File: config.mk
export PLATFORM = ihp-sg13g2
export DESIGN_NAME = seven_seg_scanner
export DESIGN_NICKNAME = d
export VERILOG_FILES = /design/src/rtl/seven_seg_scanner.sv
export SDC_FILE = /design/constraint.sdc
export NUM_CORES = 1
export LEC_CHECK = 0
export BUFFER_PORTS_ARGS = -buffer_cell sg13g2_buf_4
export CAP_MARGIN = 20
export CORE_MARGIN = 22
export CORE_UTILIZATION = 25
export CTS_BUF_LIST = sg13g2_buf_16
export DETAILED_ROUTE_END_ITERATION = 10
export GPL_TIMING_DRIVEN = 0
export SLEW_MARGIN = 10
export SYNTH_ARGS = -nofsm -noshare
export SYNTH_HDL_FRONTEND = slang
export SYNTH_SLANG_ARGS = --single-unit
File: constraint.sdc
create_clock -name clk -period 4.08 [get_ports clk]
set_clock_uncertainty 0.2 [all_clocks]
set_input_delay 0.408 -clock clk [delete_from_list [all_inputs] [get_ports clk]]
set_output_delay 0.408 -clock clk [all_outputs]
set_load 0.01 [all_outputs]
File: src/rtl/seven_seg_scanner.sv
// rtl/seven_seg_scanner.sv - multiplexed 7-segment scanner with dead time and frame-aligned updates
// Optional SEVEN_SEG_LEADING_ZERO_BLANK_EN adds the zeroSuppress input for leading-zero blanking.
module seven_seg_scanner #(
  parameter int NUM_DIGITS  = 4,
  parameter int SLOT_CYCLES = 100000,
  parameter int DEAD_CYCLES = 500
) (
  input  logic                    clk,
  input  logic                    reset,
  input  logic [4*NUM_DIGITS-1:0] digitValues,
  input  logic [NUM_DIGITS-1:0]   dpMask,
  input  logic [NUM_DIGITS-1:0]   blankMask,
  input  logic                    loadStrobe,
`ifdef SEVEN_SEG_LEADING_ZERO_BLANK_EN
  input  logic                    zeroSuppress,
`endif
  output logic [7:0]              segments,
  output logic [NUM_DIGITS-1:0]   digitEnable,
  output logic                    frameStart
);

  localparam int CNT_W  = $clog2(SLOT_CYCLES + 1);
  localparam int SLOT_W = (NUM_DIGITS > 1) ? $clog2(NUM_DIGITS) : 1;
  localparam logic [CNT_W-1:0]  CNT_LAST  = CNT_W'(SLOT_CYCLES - 1);
  localparam logic [CNT_W-1:0]  DEAD_END  = CNT_W'(DEAD_CYCLES);
  localparam logic [SLOT_W-1:0] SLOT_LAST = SLOT_W'(NUM_DIGITS - 1);

  typedef enum logic {ST_DEAD, ST_DRIVE} state_t;

  state_t                  state_q, state_d;
  logic [CNT_W-1:0]        cnt_q, cnt_d;
  logic [SLOT_W-1:0]       slot_q, slot_d;
  logic                    first_q, first_d;
  logic [4*NUM_DIGITS-1:0] shadow_val_q, shadow_val_d, pend_val_q, pend_val_d;
  logic [NUM_DIGITS-1:0]   shadow_dp_q, shadow_dp_d, pend_dp_q, pend_dp_d;
  logic [NUM_DIGITS-1:0]   shadow_blank_q, shadow_blank_d, pend_blank_q, pend_blank_d;
  logic                    pend_flag_q, pend_flag_d;
  logic [7:0]              seg_q, seg_d;
  logic [NUM_DIGITS-1:0]   en_q, en_d;
  logic                    frame_q, frame_d;

  logic                    slot_wrap, boundary, keep, blank;
  logic [3:0]              nib;
  logic [NUM_DIGITS-1:0]   suppress;

  // Lit pattern in gfedcba order, i.e. bit 0 is segment a.
  function automatic logic [6:0] decode(input logic [3:0] n);
    case (n)
      4'h0:    decode = 7'b0111111;
      4'h1:    decode = 7'b0000110;
      4'h2:    decode = 7'b1011011;
      4'h3:    decode = 7'b1001111;
      4'h4:    decode = 7'b1100110;
      4'h5:    decode = 7'b1101101;
      4'h6:    decode = 7'b1111101;
      4'h7:    decode = 7'b0000111;
      4'h8:    decode = 7'b1111111;
      4'h9:    decode = 7'b1101111;
      4'hA:    decode = 7'b1110111;
      4'hB:    decode = 7'b1111100;
      4'hC:    decode = 7'b0111001;
      4'hD:    decode = 7'b1011110;
      4'hE:    decode = 7'b1111001;
      default: decode = 7'b1110001;
    endcase
  endfunction

  always_comb begin
    slot_wrap = (cnt_q == CNT_LAST);
    boundary  = first_q || (slot_wrap && (slot_q == SLOT_LAST));

    cnt_d  = slot_wrap ? '0 : cnt_q + CNT_W'(1);
    slot_d = slot_q;
    if (slot_wrap) slot_d = (slot_q == SLOT_LAST) ? '0 : slot_q + SLOT_W'(1);
    state_d = (cnt_d < DEAD_END) ? ST_DEAD : ST_DRIVE;
    first_d = 1'b0;

    shadow_val_d   = shadow_val_q;
    shadow_dp_d    = shadow_dp_q;
    shadow_blank_d = shadow_blank_q;
    pend_val_d     = pend_val_q;
    pend_dp_d      = pend_dp_q;
    pend_blank_d   = pend_blank_q;
    pend_flag_d    = pend_flag_q;

    // A strobe on the boundary itself bypasses pending so it is not a frame late.
    if (boundary) begin
      if (loadStrobe) begin
        shadow_val_d   = digitValues;
        shadow_dp_d    = dpMask;
        shadow_blank_d = blankMask;
      end else if (pend_flag_q) begin
        shadow_val_d   = pend_val_q;
        shadow_dp_d    = pend_dp_q;
        shadow_blank_d = pend_blank_q;
      end
      pend_flag_d = 1'b0;
    end else if (loadStrobe) begin
      pend_val_d   = digitValues;
      pend_dp_d    = dpMask;
      pend_blank_d = blankMask;
      pend_flag_d  = 1'b1;
    end

    keep     = 1'b0;
    suppress = '0;
`ifdef SEVEN_SEG_LEADING_ZERO_BLANK_EN
    // Scan from the top digit; the first non-zero or dp-lit digit stops suppression below it.
    for (int i = NUM_DIGITS - 1; i >= 1; i--) begin
      if ((shadow_val_q[4*i +: 4] != 4'h0) || shadow_dp_q[i]) keep = 1'b1;
      suppress[i] = zeroSuppress & ~keep;
    end
`endif

    nib   = shadow_val_q[4*int'(slot_q) +: 4];
    blank = shadow_blank_q[slot_q] | suppress[slot_q];
    seg_d = 8'hFF;
    en_d  = '1;
    if (state_q == ST_DRIVE) begin
      en_d[slot_q] = 1'b0;
      if (!blank) seg_d = {~shadow_dp_q[slot_q], ~decode(nib)};
    end
    frame_d = (slot_q == '0) && (cnt_q == '0);
  end

  always_ff @(negedge clk) begin
    if (reset) begin
      state_q        <= ST_DEAD;
      cnt_q          <= '0;
      slot_q         <= '0;
      first_q        <= 1'b1;
      shadow_val_q   <= '0;
      shadow_dp_q    <= '0;
      shadow_blank_q <= '0;
      pend_val_q     <= '0;
      pend_dp_q      <= '0;
      pend_blank_q   <= '0;
      pend_flag_q    <= 1'b0;
      seg_q          <= 8'hFF;
      en_q           <= '1;
      frame_q        <= 1'b0;
    end else begin
      state_q        <= state_d;
      cnt_q          <= cnt_d;
      slot_q         <= slot_d;
      first_q        <= first_d;
      shadow_val_q   <= shadow_val_d;
      shadow_dp_q    <= shadow_dp_d;
      shadow_blank_q <= shadow_blank_d;
      pend_val_q     <= pend_val_d;
      pend_dp_q      <= pend_dp_d;
      pend_blank_q   <= pend_blank_d;
      pend_flag_q    <= pend_flag_d;
      seg_q          <= seg_d;
      en_q           <= en_d;
      frame_q        <= frame_d;
    end
  end

  assign segments    = seg_q;
  assign digitEnable = en_q;
  assign frameStart  = frame_q;

endmodule
==> results of run 1 <==
==> state kept, by name, indices dropped and copies added (netlist names), 2 cells and up <==
signal / flops
pend_blank_q: 4
segments: 8
shadow_blank_q: 4
shadow_val_q: 16
digitEnable: 4
slot_q: 2
pend_val_q: 16
shadow_dp_q: 4
pend_dp_q: 4
cnt_q: 17
==> kinds of logic (layout without fill, tap and decap cells) <==
family | Yosys count | in the layout
xor+xnor | 18 | 18
flops | 83 | 83
simple gates | 189 | 189
compound gates | 94 | 94
mux | 7 | 7
other cells | 1 | 83
buf+inv | 71 | 249
==> placed cells by master (no fill, tap or decap), types with 25 or more instances in the layout <==
| master | count |
|---|---|
| a221oi_1 | 25 |
| dfrbpq_1 | 83 |
| buf_1 | 47 |
| nand2_1 | 41 |
| o21ai_1 | 32 |
| tiehi | 83 |
| inv_1 | 124 |
| nand2b_1 | 52 |
| buf_4 | 45 |
| nor2_1 | 25 |
==> path summary, 6_finish.rpt <==
| check | endpoint | from | slack (ns) | cells past startpoint |
|---|---|---|---|---|
| setup reg to reg | segments[1] | slot_q[0] | 2.23 | 10 |
| hold reg to reg | pend_val_q[7] | pend_val_q[7] | 0.1 | 2 |
| setup / recovery | shadow_val_q[0] | loadStrobe | 0.47 | 7 |
| hold / removal | pend_val_q[7] | pend_val_q[7] | 0.1 | 2 |
==> worst min-delay path, cell delays in order, from the launching register on <==
cell and delay (ns):
dfrbpq_1 0.18, nand2_2 0.03, a21oi_1 0.05
==> cells in the mapped netlist, drive strengths merged, types with 2 or more instances <==
master	count	share of area, %
xnor2	7	1.3
nor4	5	0.94
nor2	25	2.2
and2	5	0.56
o21ai	32	3.6
nand4	7	0.94
a21oi	34	4.9
and3	3	0.47
nand3b	3	0.47
a21o	2	0.31
inv	29	1.9
nand3	10	1.1
buf	42	6.8
nor2b	3	0.34
a221oi	25	4.5
nor3	5	0.56
dfrbpq	83	50
or2	4	0.45
nand2	63	6.6
mux4	6	2.8
xor2	11	2.0
or4	2	0.36
nand2b	52	5.8
==> layer usage <==
| layer | vias to the layer above | global-route usage (%) | share of wire, % |
|---|---|---|---|
| Metal5 | - | 0 | 0 |
| Metal4 | 0 | 0.06977 | 1.5 |
| Metal3 | 59 | 7.104 | 44 |
| Metal2 | 1575 | 11.35 | 55 |
| Metal1 | 2068 | - | - |
==> report_power, final <==
| group | switching (uW) | internal, uW | total, uW |
|---|---|---|---|
| combinational | 75.4 | 64.7 | 140 |
| sequential | 11.3 | 1120 | 1140 |
| clock | 389 | 675 | 1060 |
==> stage by stage <==
step,instance area [um2],instances
finish,10740,723
global route,10740,723
CTS,10740,723
detailed placement,9453,611
global placement,9257,584
floorplan,8691,545
==> cell type report <==
class	instances	area, um2	share of cell area, %
Multi-Input combinational cell	308	3313	30.84
Clock buffer	17	771.1	7.179
Buffer	42	551.6	5.135
Inverter	28	152.4	1.419
Tie cell	83	602.4	5.608
Clock inverter	96	522.5	4.865
Timing Repair Buffer	66	762.0	7.095
Sequential cell	83	4066	37.85
==> results_dict.tcl, run 1 <==
set metrics [dict create \
    yosys.area_share.xor_xnor_pct 3.227 \
    flip_flop_and_latch_count_after_synthesis 83 \
    fin_hold_ws_ns 0.09513 \
    clk_latency_ns 0.25 \
    critical_path_cell_list "buf_4, buf_1, buf_1, buf_1, buf_1, o21ai_1, a221oi_1" \
    cts.hold.buffers_added 0 \
    num_rows 47 \
    totalPowerFinal_uw 2340 \
    cts_made_buffers 17 \
    tap-cell-count 0 \
    total_nets_final 739 \
    chipHeight_um 224.0 \
    cts.repair.resized 0 \
    portion_of_netlist_area_occupied_by_mux_cells_pct 3.048 \
    post-route-util_pct 33.68 \
    filler_cell_count_in_the_final_layout 2125 \
    worst_setup_path_start_kind "input pin" \
    synth_comb_area_leader "simple AND/OR/NAND/NOR gates" \
    post-dp-hpwl_um 12250 \
    synth_area_per_cell_um2 17.49 \
    die_w_um 224.0 \
    cts_htree_levels 4 \
    finalMaxSlewViolations 0 \
    yosysSeqAreaShare_pct 50.22 \
    cts.clk_slew.worst_paths_ns 0.02 \
    starting_density_pct 25.38 \
    timing.slew.headroom_pct 82.50 \
    post-cts-setup-buffer-count 0 \
    pin_count_of_the_biggest_net_entering_global_routing 17 \
    cpPeakStageDelay_ns 0.20 \
    grt_pass1_wl_um 25600 \
    metal3RoutedLength_um 7128 \
    numClockSinks 83 \
    postLayoutSetupSlackWorst_ns 0.4748 \
    grt_antenna_before_repair 0 \
    peakVddDrop_mv 5.760 \
    run_status "complete, but fails checks" \
    grt_overflow 0 \
    endpoint_kind "flop" \
    final_total_negative_setup_slack_ns 0 \
    grt_setup_unrepaired "no" \
    timing.critical_path.mode_cell "buf_1" \
    first_iter_violations 222 \
    cp_num_buf_inv 5 \
    drc 0 \
    area.growth.synth_to_final_pct 32.68 \
    setup_viol 0 \
    clockBufferDepth 2 \
    detailroute.wirelength.metal4_um 252 \
    synth-compound-area-share_pct 13.40 \
    worstPathArrival_ns 1.46 \
    routedLengthmetal2_um 8882 \
    synth_warnings 1 \
    cts_root_buffer_type "buf_16" \
    post_synth_instance_area_mm2 0.008096 \
    worstSetupPathType "in -> reg" \
    placement.io_buffers 39 \
    worst-endpoint-required_ns 1.93 \
    path_delay_family "buffers and inverters" \
    detailedPlace.worstSlack_ns 0.2291 \
    post_drt_via_cell_ratio 5.120 \
    hold_path_class "reg -> reg" \
    timing.final.hold_violations 0 \
    globalplace.congestion 0.4882 \
    netlist-cell-type-count 35 \
    dieArea_mm2 0.05016 \
    leakage_uw 1.373 \
    drive_above_1_share_pct 16.32 \
    routed_wire_length_per_instance_um 22.49 \
    critical-path-slowest-cell "buf_1" \
    detail-route-antenna-nets 0 \
    post_synth_inst_count 463 \
    failing_checks "fanout limit" \
    max_cap_violations 0 \
    grtUsageTotal_pct 4.511 \
    antennaDiodeCount 0 \
    grt_pass1_vias 3899 \
    fanout_violations 1 \
    synthFlopType "dfrbpq_1" \
    worstMarginPinSlew_ns 0.4389 \
    pin_count 40 \
    via_count 3702 \
    yosys.area_share.simple_pct 21.25 \
    drt-total-wl_um 16260 \
    p_per_area_mw_per_mm2 217.9 \
    drt_pre_antenna_iters 4 \
    design.core.area_mm2 0.03189 \
    cp_max_fo 8 \
    tritoncts "built" \
]
(Power assumes the default switching activity.)
==> run 2, diff against run 1 <==
--- a/config.mk
+++ b/config.mk
@@ -7,9 +7,9 @@
 export LEC_CHECK = 0
 export BUFFER_PORTS_ARGS = -buffer_cell sg13g2_buf_4
 export CAP_MARGIN = 20
-export CORE_MARGIN = 22
 export CORE_UTILIZATION = 25
 export CTS_BUF_LIST = sg13g2_buf_16
+export CTS_CLUSTER_SIZE = 5
 export DETAILED_ROUTE_END_ITERATION = 10
 export GPL_TIMING_DRIVEN = 0
 export SLEW_MARGIN = 10
==> constraint.sdc (replaced) <==
create_clock -name clk -period 4.7 [get_ports clk]
set_clock_uncertainty 0.2 [all_clocks]
set_input_delay 0.47 -clock clk [delete_from_list [all_inputs] [get_ports clk]]
set_output_delay 0.47 -clock clk [all_outputs]
set_load 0.01 [all_outputs]
==> run 2 against run 1 <==
The run still ends with fanout limit unresolved. Die area decreased by 7.9%. Highest routed layer unchanged. Power down 13%. Sequential share of layout area stayed put. Sequential cell count did not move. Cell area stayed put. Largest cell class unchanged. Combinational power shrank 14%. Critical path depth stayed put.
==> results_dict.tcl, run 2 (synthesis gave the netlist of run 1 again) <==
set metrics [dict create \
    detailedPlace.worstSlack_ns 0.5126 \
    timing.final.hold_violations 0 \
    setup_viol 0 \
    timing.slew.headroom_pct 81.40 \
    p_per_area_mw_per_mm2 189.2 \
    tap-cell-count 0 \
    cts_root_buffer_type "buf_16" \
    worst-endpoint-required_ns 2.25 \
    biggestRegsByFlops "cnt_q: 17 flops, pend_val_q: 16 flops, shadow_val_q: 16 flops" \
    cts.clk_slew.worst_paths_ns 0.02 \
    num_rows 47 \
    design.core.area_mm2 0.03189 \
    mostFrequentLayoutCell "inv_1" \
    multi_input_combinational_cell_area_mm2 0.003313 \
    drt-total-wl_um 16160 \
    dieArea_mm2 0.04621 \
    seqCellArea_mm2 0.004066 \
    total_nets_final 739 \
    clockBufferDepth 2 \
    cts.repair.resized 0 \
    worstMarginPinSlew_ns 0.4663 \
    tritoncts "built" \
    drive_above_1_share_pct 16.32 \
    die_w_um 215.0 \
    area.growth.synth_to_final_pct 32.68 \
    placement.io_buffers 39 \
    pin_count 40 \
    numClockSinks 83 \
    run_status "complete, but fails checks" \
    fanout_violations 1 \
    grtUsageTotal_pct 4.950 \
    timing.hold.worst_endpoint "pend_val_q[7]" \
    routed_wire_length_per_instance_um 22.34 \
    filler_cell_count_in_the_final_layout 2121 \
    largest_register "cnt_q" \
    post_drt_via_cell_ratio 5.071 \
    combinationalPowerShare_pct 5.9 \
    routedLengthmetal2_um 8913 \
    via_count 3666 \
    clk_latency_ns 0.25 \
    r2r-start "cnt_q[2]" \
    grt_overflow 0 \
    p_sw_share_pct 20.33 \
    drt_pre_antenna_iters 4 \
    endpoint_kind "flop" \
    max_cap_violations 0 \
    cts_made_buffers 17 \
    drc 0 \
    r2r_cells 10 \
    metal3RoutedLength_um 6831 \
    post-dp-hpwl_um 12170 \
    hold_path_depth 2 \
    detail-route-antenna-nets 0 \
    hold_path_class "reg -> reg" \
    postLayoutSetupSlackWorst_ns 0.7753 \
    r2r_setup_slack_ns 2.82 \
    grt_setup_unrepaired "no" \
    starting_density_pct 25.38 \
    number_of_flip_flops_under_the_largest_register_name 17 \
    peakVddDrop_mv 1.469 \
    finalMaxSlewViolations 0 \
    leakage_uw 1.373 \
    cts_htree_levels 4 \
    most-common-layout-cells "inv_1 (124), dfrbpq_1 (83), tiehi (83)" \
    chipHeight_um 215.0 \
    worst_r2r_endpoint "pend_val_q[12]" \
    grt_pass1_vias 3832 \
    hp-start "pend_val_q[7]" \
    worstPathArrival_ns 1.47 \
    pin_count_of_the_biggest_net_entering_global_routing 17 \
    switching_power_uw 413.2 \
    cp_max_fo 8 \
    worst_setup_path_start_kind "input pin" \
    power.share.clock_pct 45.5 \
    detailroute.wirelength.metal4_um 411 \
    failing_checks "fanout limit" \
    final_total_negative_setup_slack_ns 0 \
    grt_antenna_before_repair 0 \
    first_iter_violations 143 \
    post-cts-setup-buffer-count 0 \
    worstSetupPathType "in -> reg" \
    power_report.internal_total_uw 1617 \
    antennaDiodeCount 0 \
    cts.hold.buffers_added 0 \
    pwr-share-seq_pct 48.5 \
    grt_pass1_wl_um 25420 \
    globalplace.congestion 0.4712 \
]
run 2: cell counts in the layout (fill, tap and decap cells not counted):
No cell type changed its count.
run 2: per-layer routing:
metal	up-vias	share of wire, %	global-route usage, %
Metal5	-	0	0
Metal1	2061	-	-
Metal2	1530	55	12.61
Metal4	0	2.5	0
Metal3	75	42	7.686
run 2: critical path: stages:
cell,delay (ns)
buf_4,0.07
buf_1,0.11
buf_1,0.18
buf_1,0.14
buf_1,0.19
o21ai_1,0.15
a221oi_1,0.15
run 2: area by class of cell:
cell class	instances	share of cell area [%]
flip-flops and latches	83	37.85
repair buffers	66	7.095
plain buffers	42	5.135
tie cells	83	5.608
multi-input cells	308	30.84
inverters	28	1.419
clock inverters	96	4.865
clock buffers	17	7.179
run 2: power groups by stage:
| stage | Sequential [uW] | Combinational (uW) | Clock [uW] |
|---|---|---|---|
| global route | 986 | 135 | 1010 |
| CTS | 986 | 121 | 932 |
| global placement | 992 | 114 | 76.2 |
| detailed placement | 992 | 120 | 76.2 |
| floorplan | 989 | 80.7 | 76.2 |
| finish | 986 | 121 | 925 |
run 2: how the worst max path moves through the flow:
stage	start	slack, ns	endpoint
floorplan	reset	0.95	segments[4]
global placement	reset	0.58	segments[4]
detailed placement	loadStrobe	0.51	shadow_blank_q[2]
CTS	loadStrobe	0.77	shadow_blank_q[2]
global route	loadStrobe	0.68	shadow_blank_q[2]
finish	loadStrobe	0.78	shadow_dp_q[2]
run 2: stage by stage:
step	hold slack (ns)	total power (uW)	util, %	std cells	cell area [um2]
6_report	0.09473	2032	33.68	723	10740
5_1_grt	0.1044	2131	33.68	723	10740
4_1_cts	0.09469	2039	33.68	723	10740
3_5_place_dp	0.08722	1189	29.64	611	9453
3_3_place_gp	0.08350	1181	29.02	584	9257
2_1_floorplan	0.07183	1146	-	545	8691
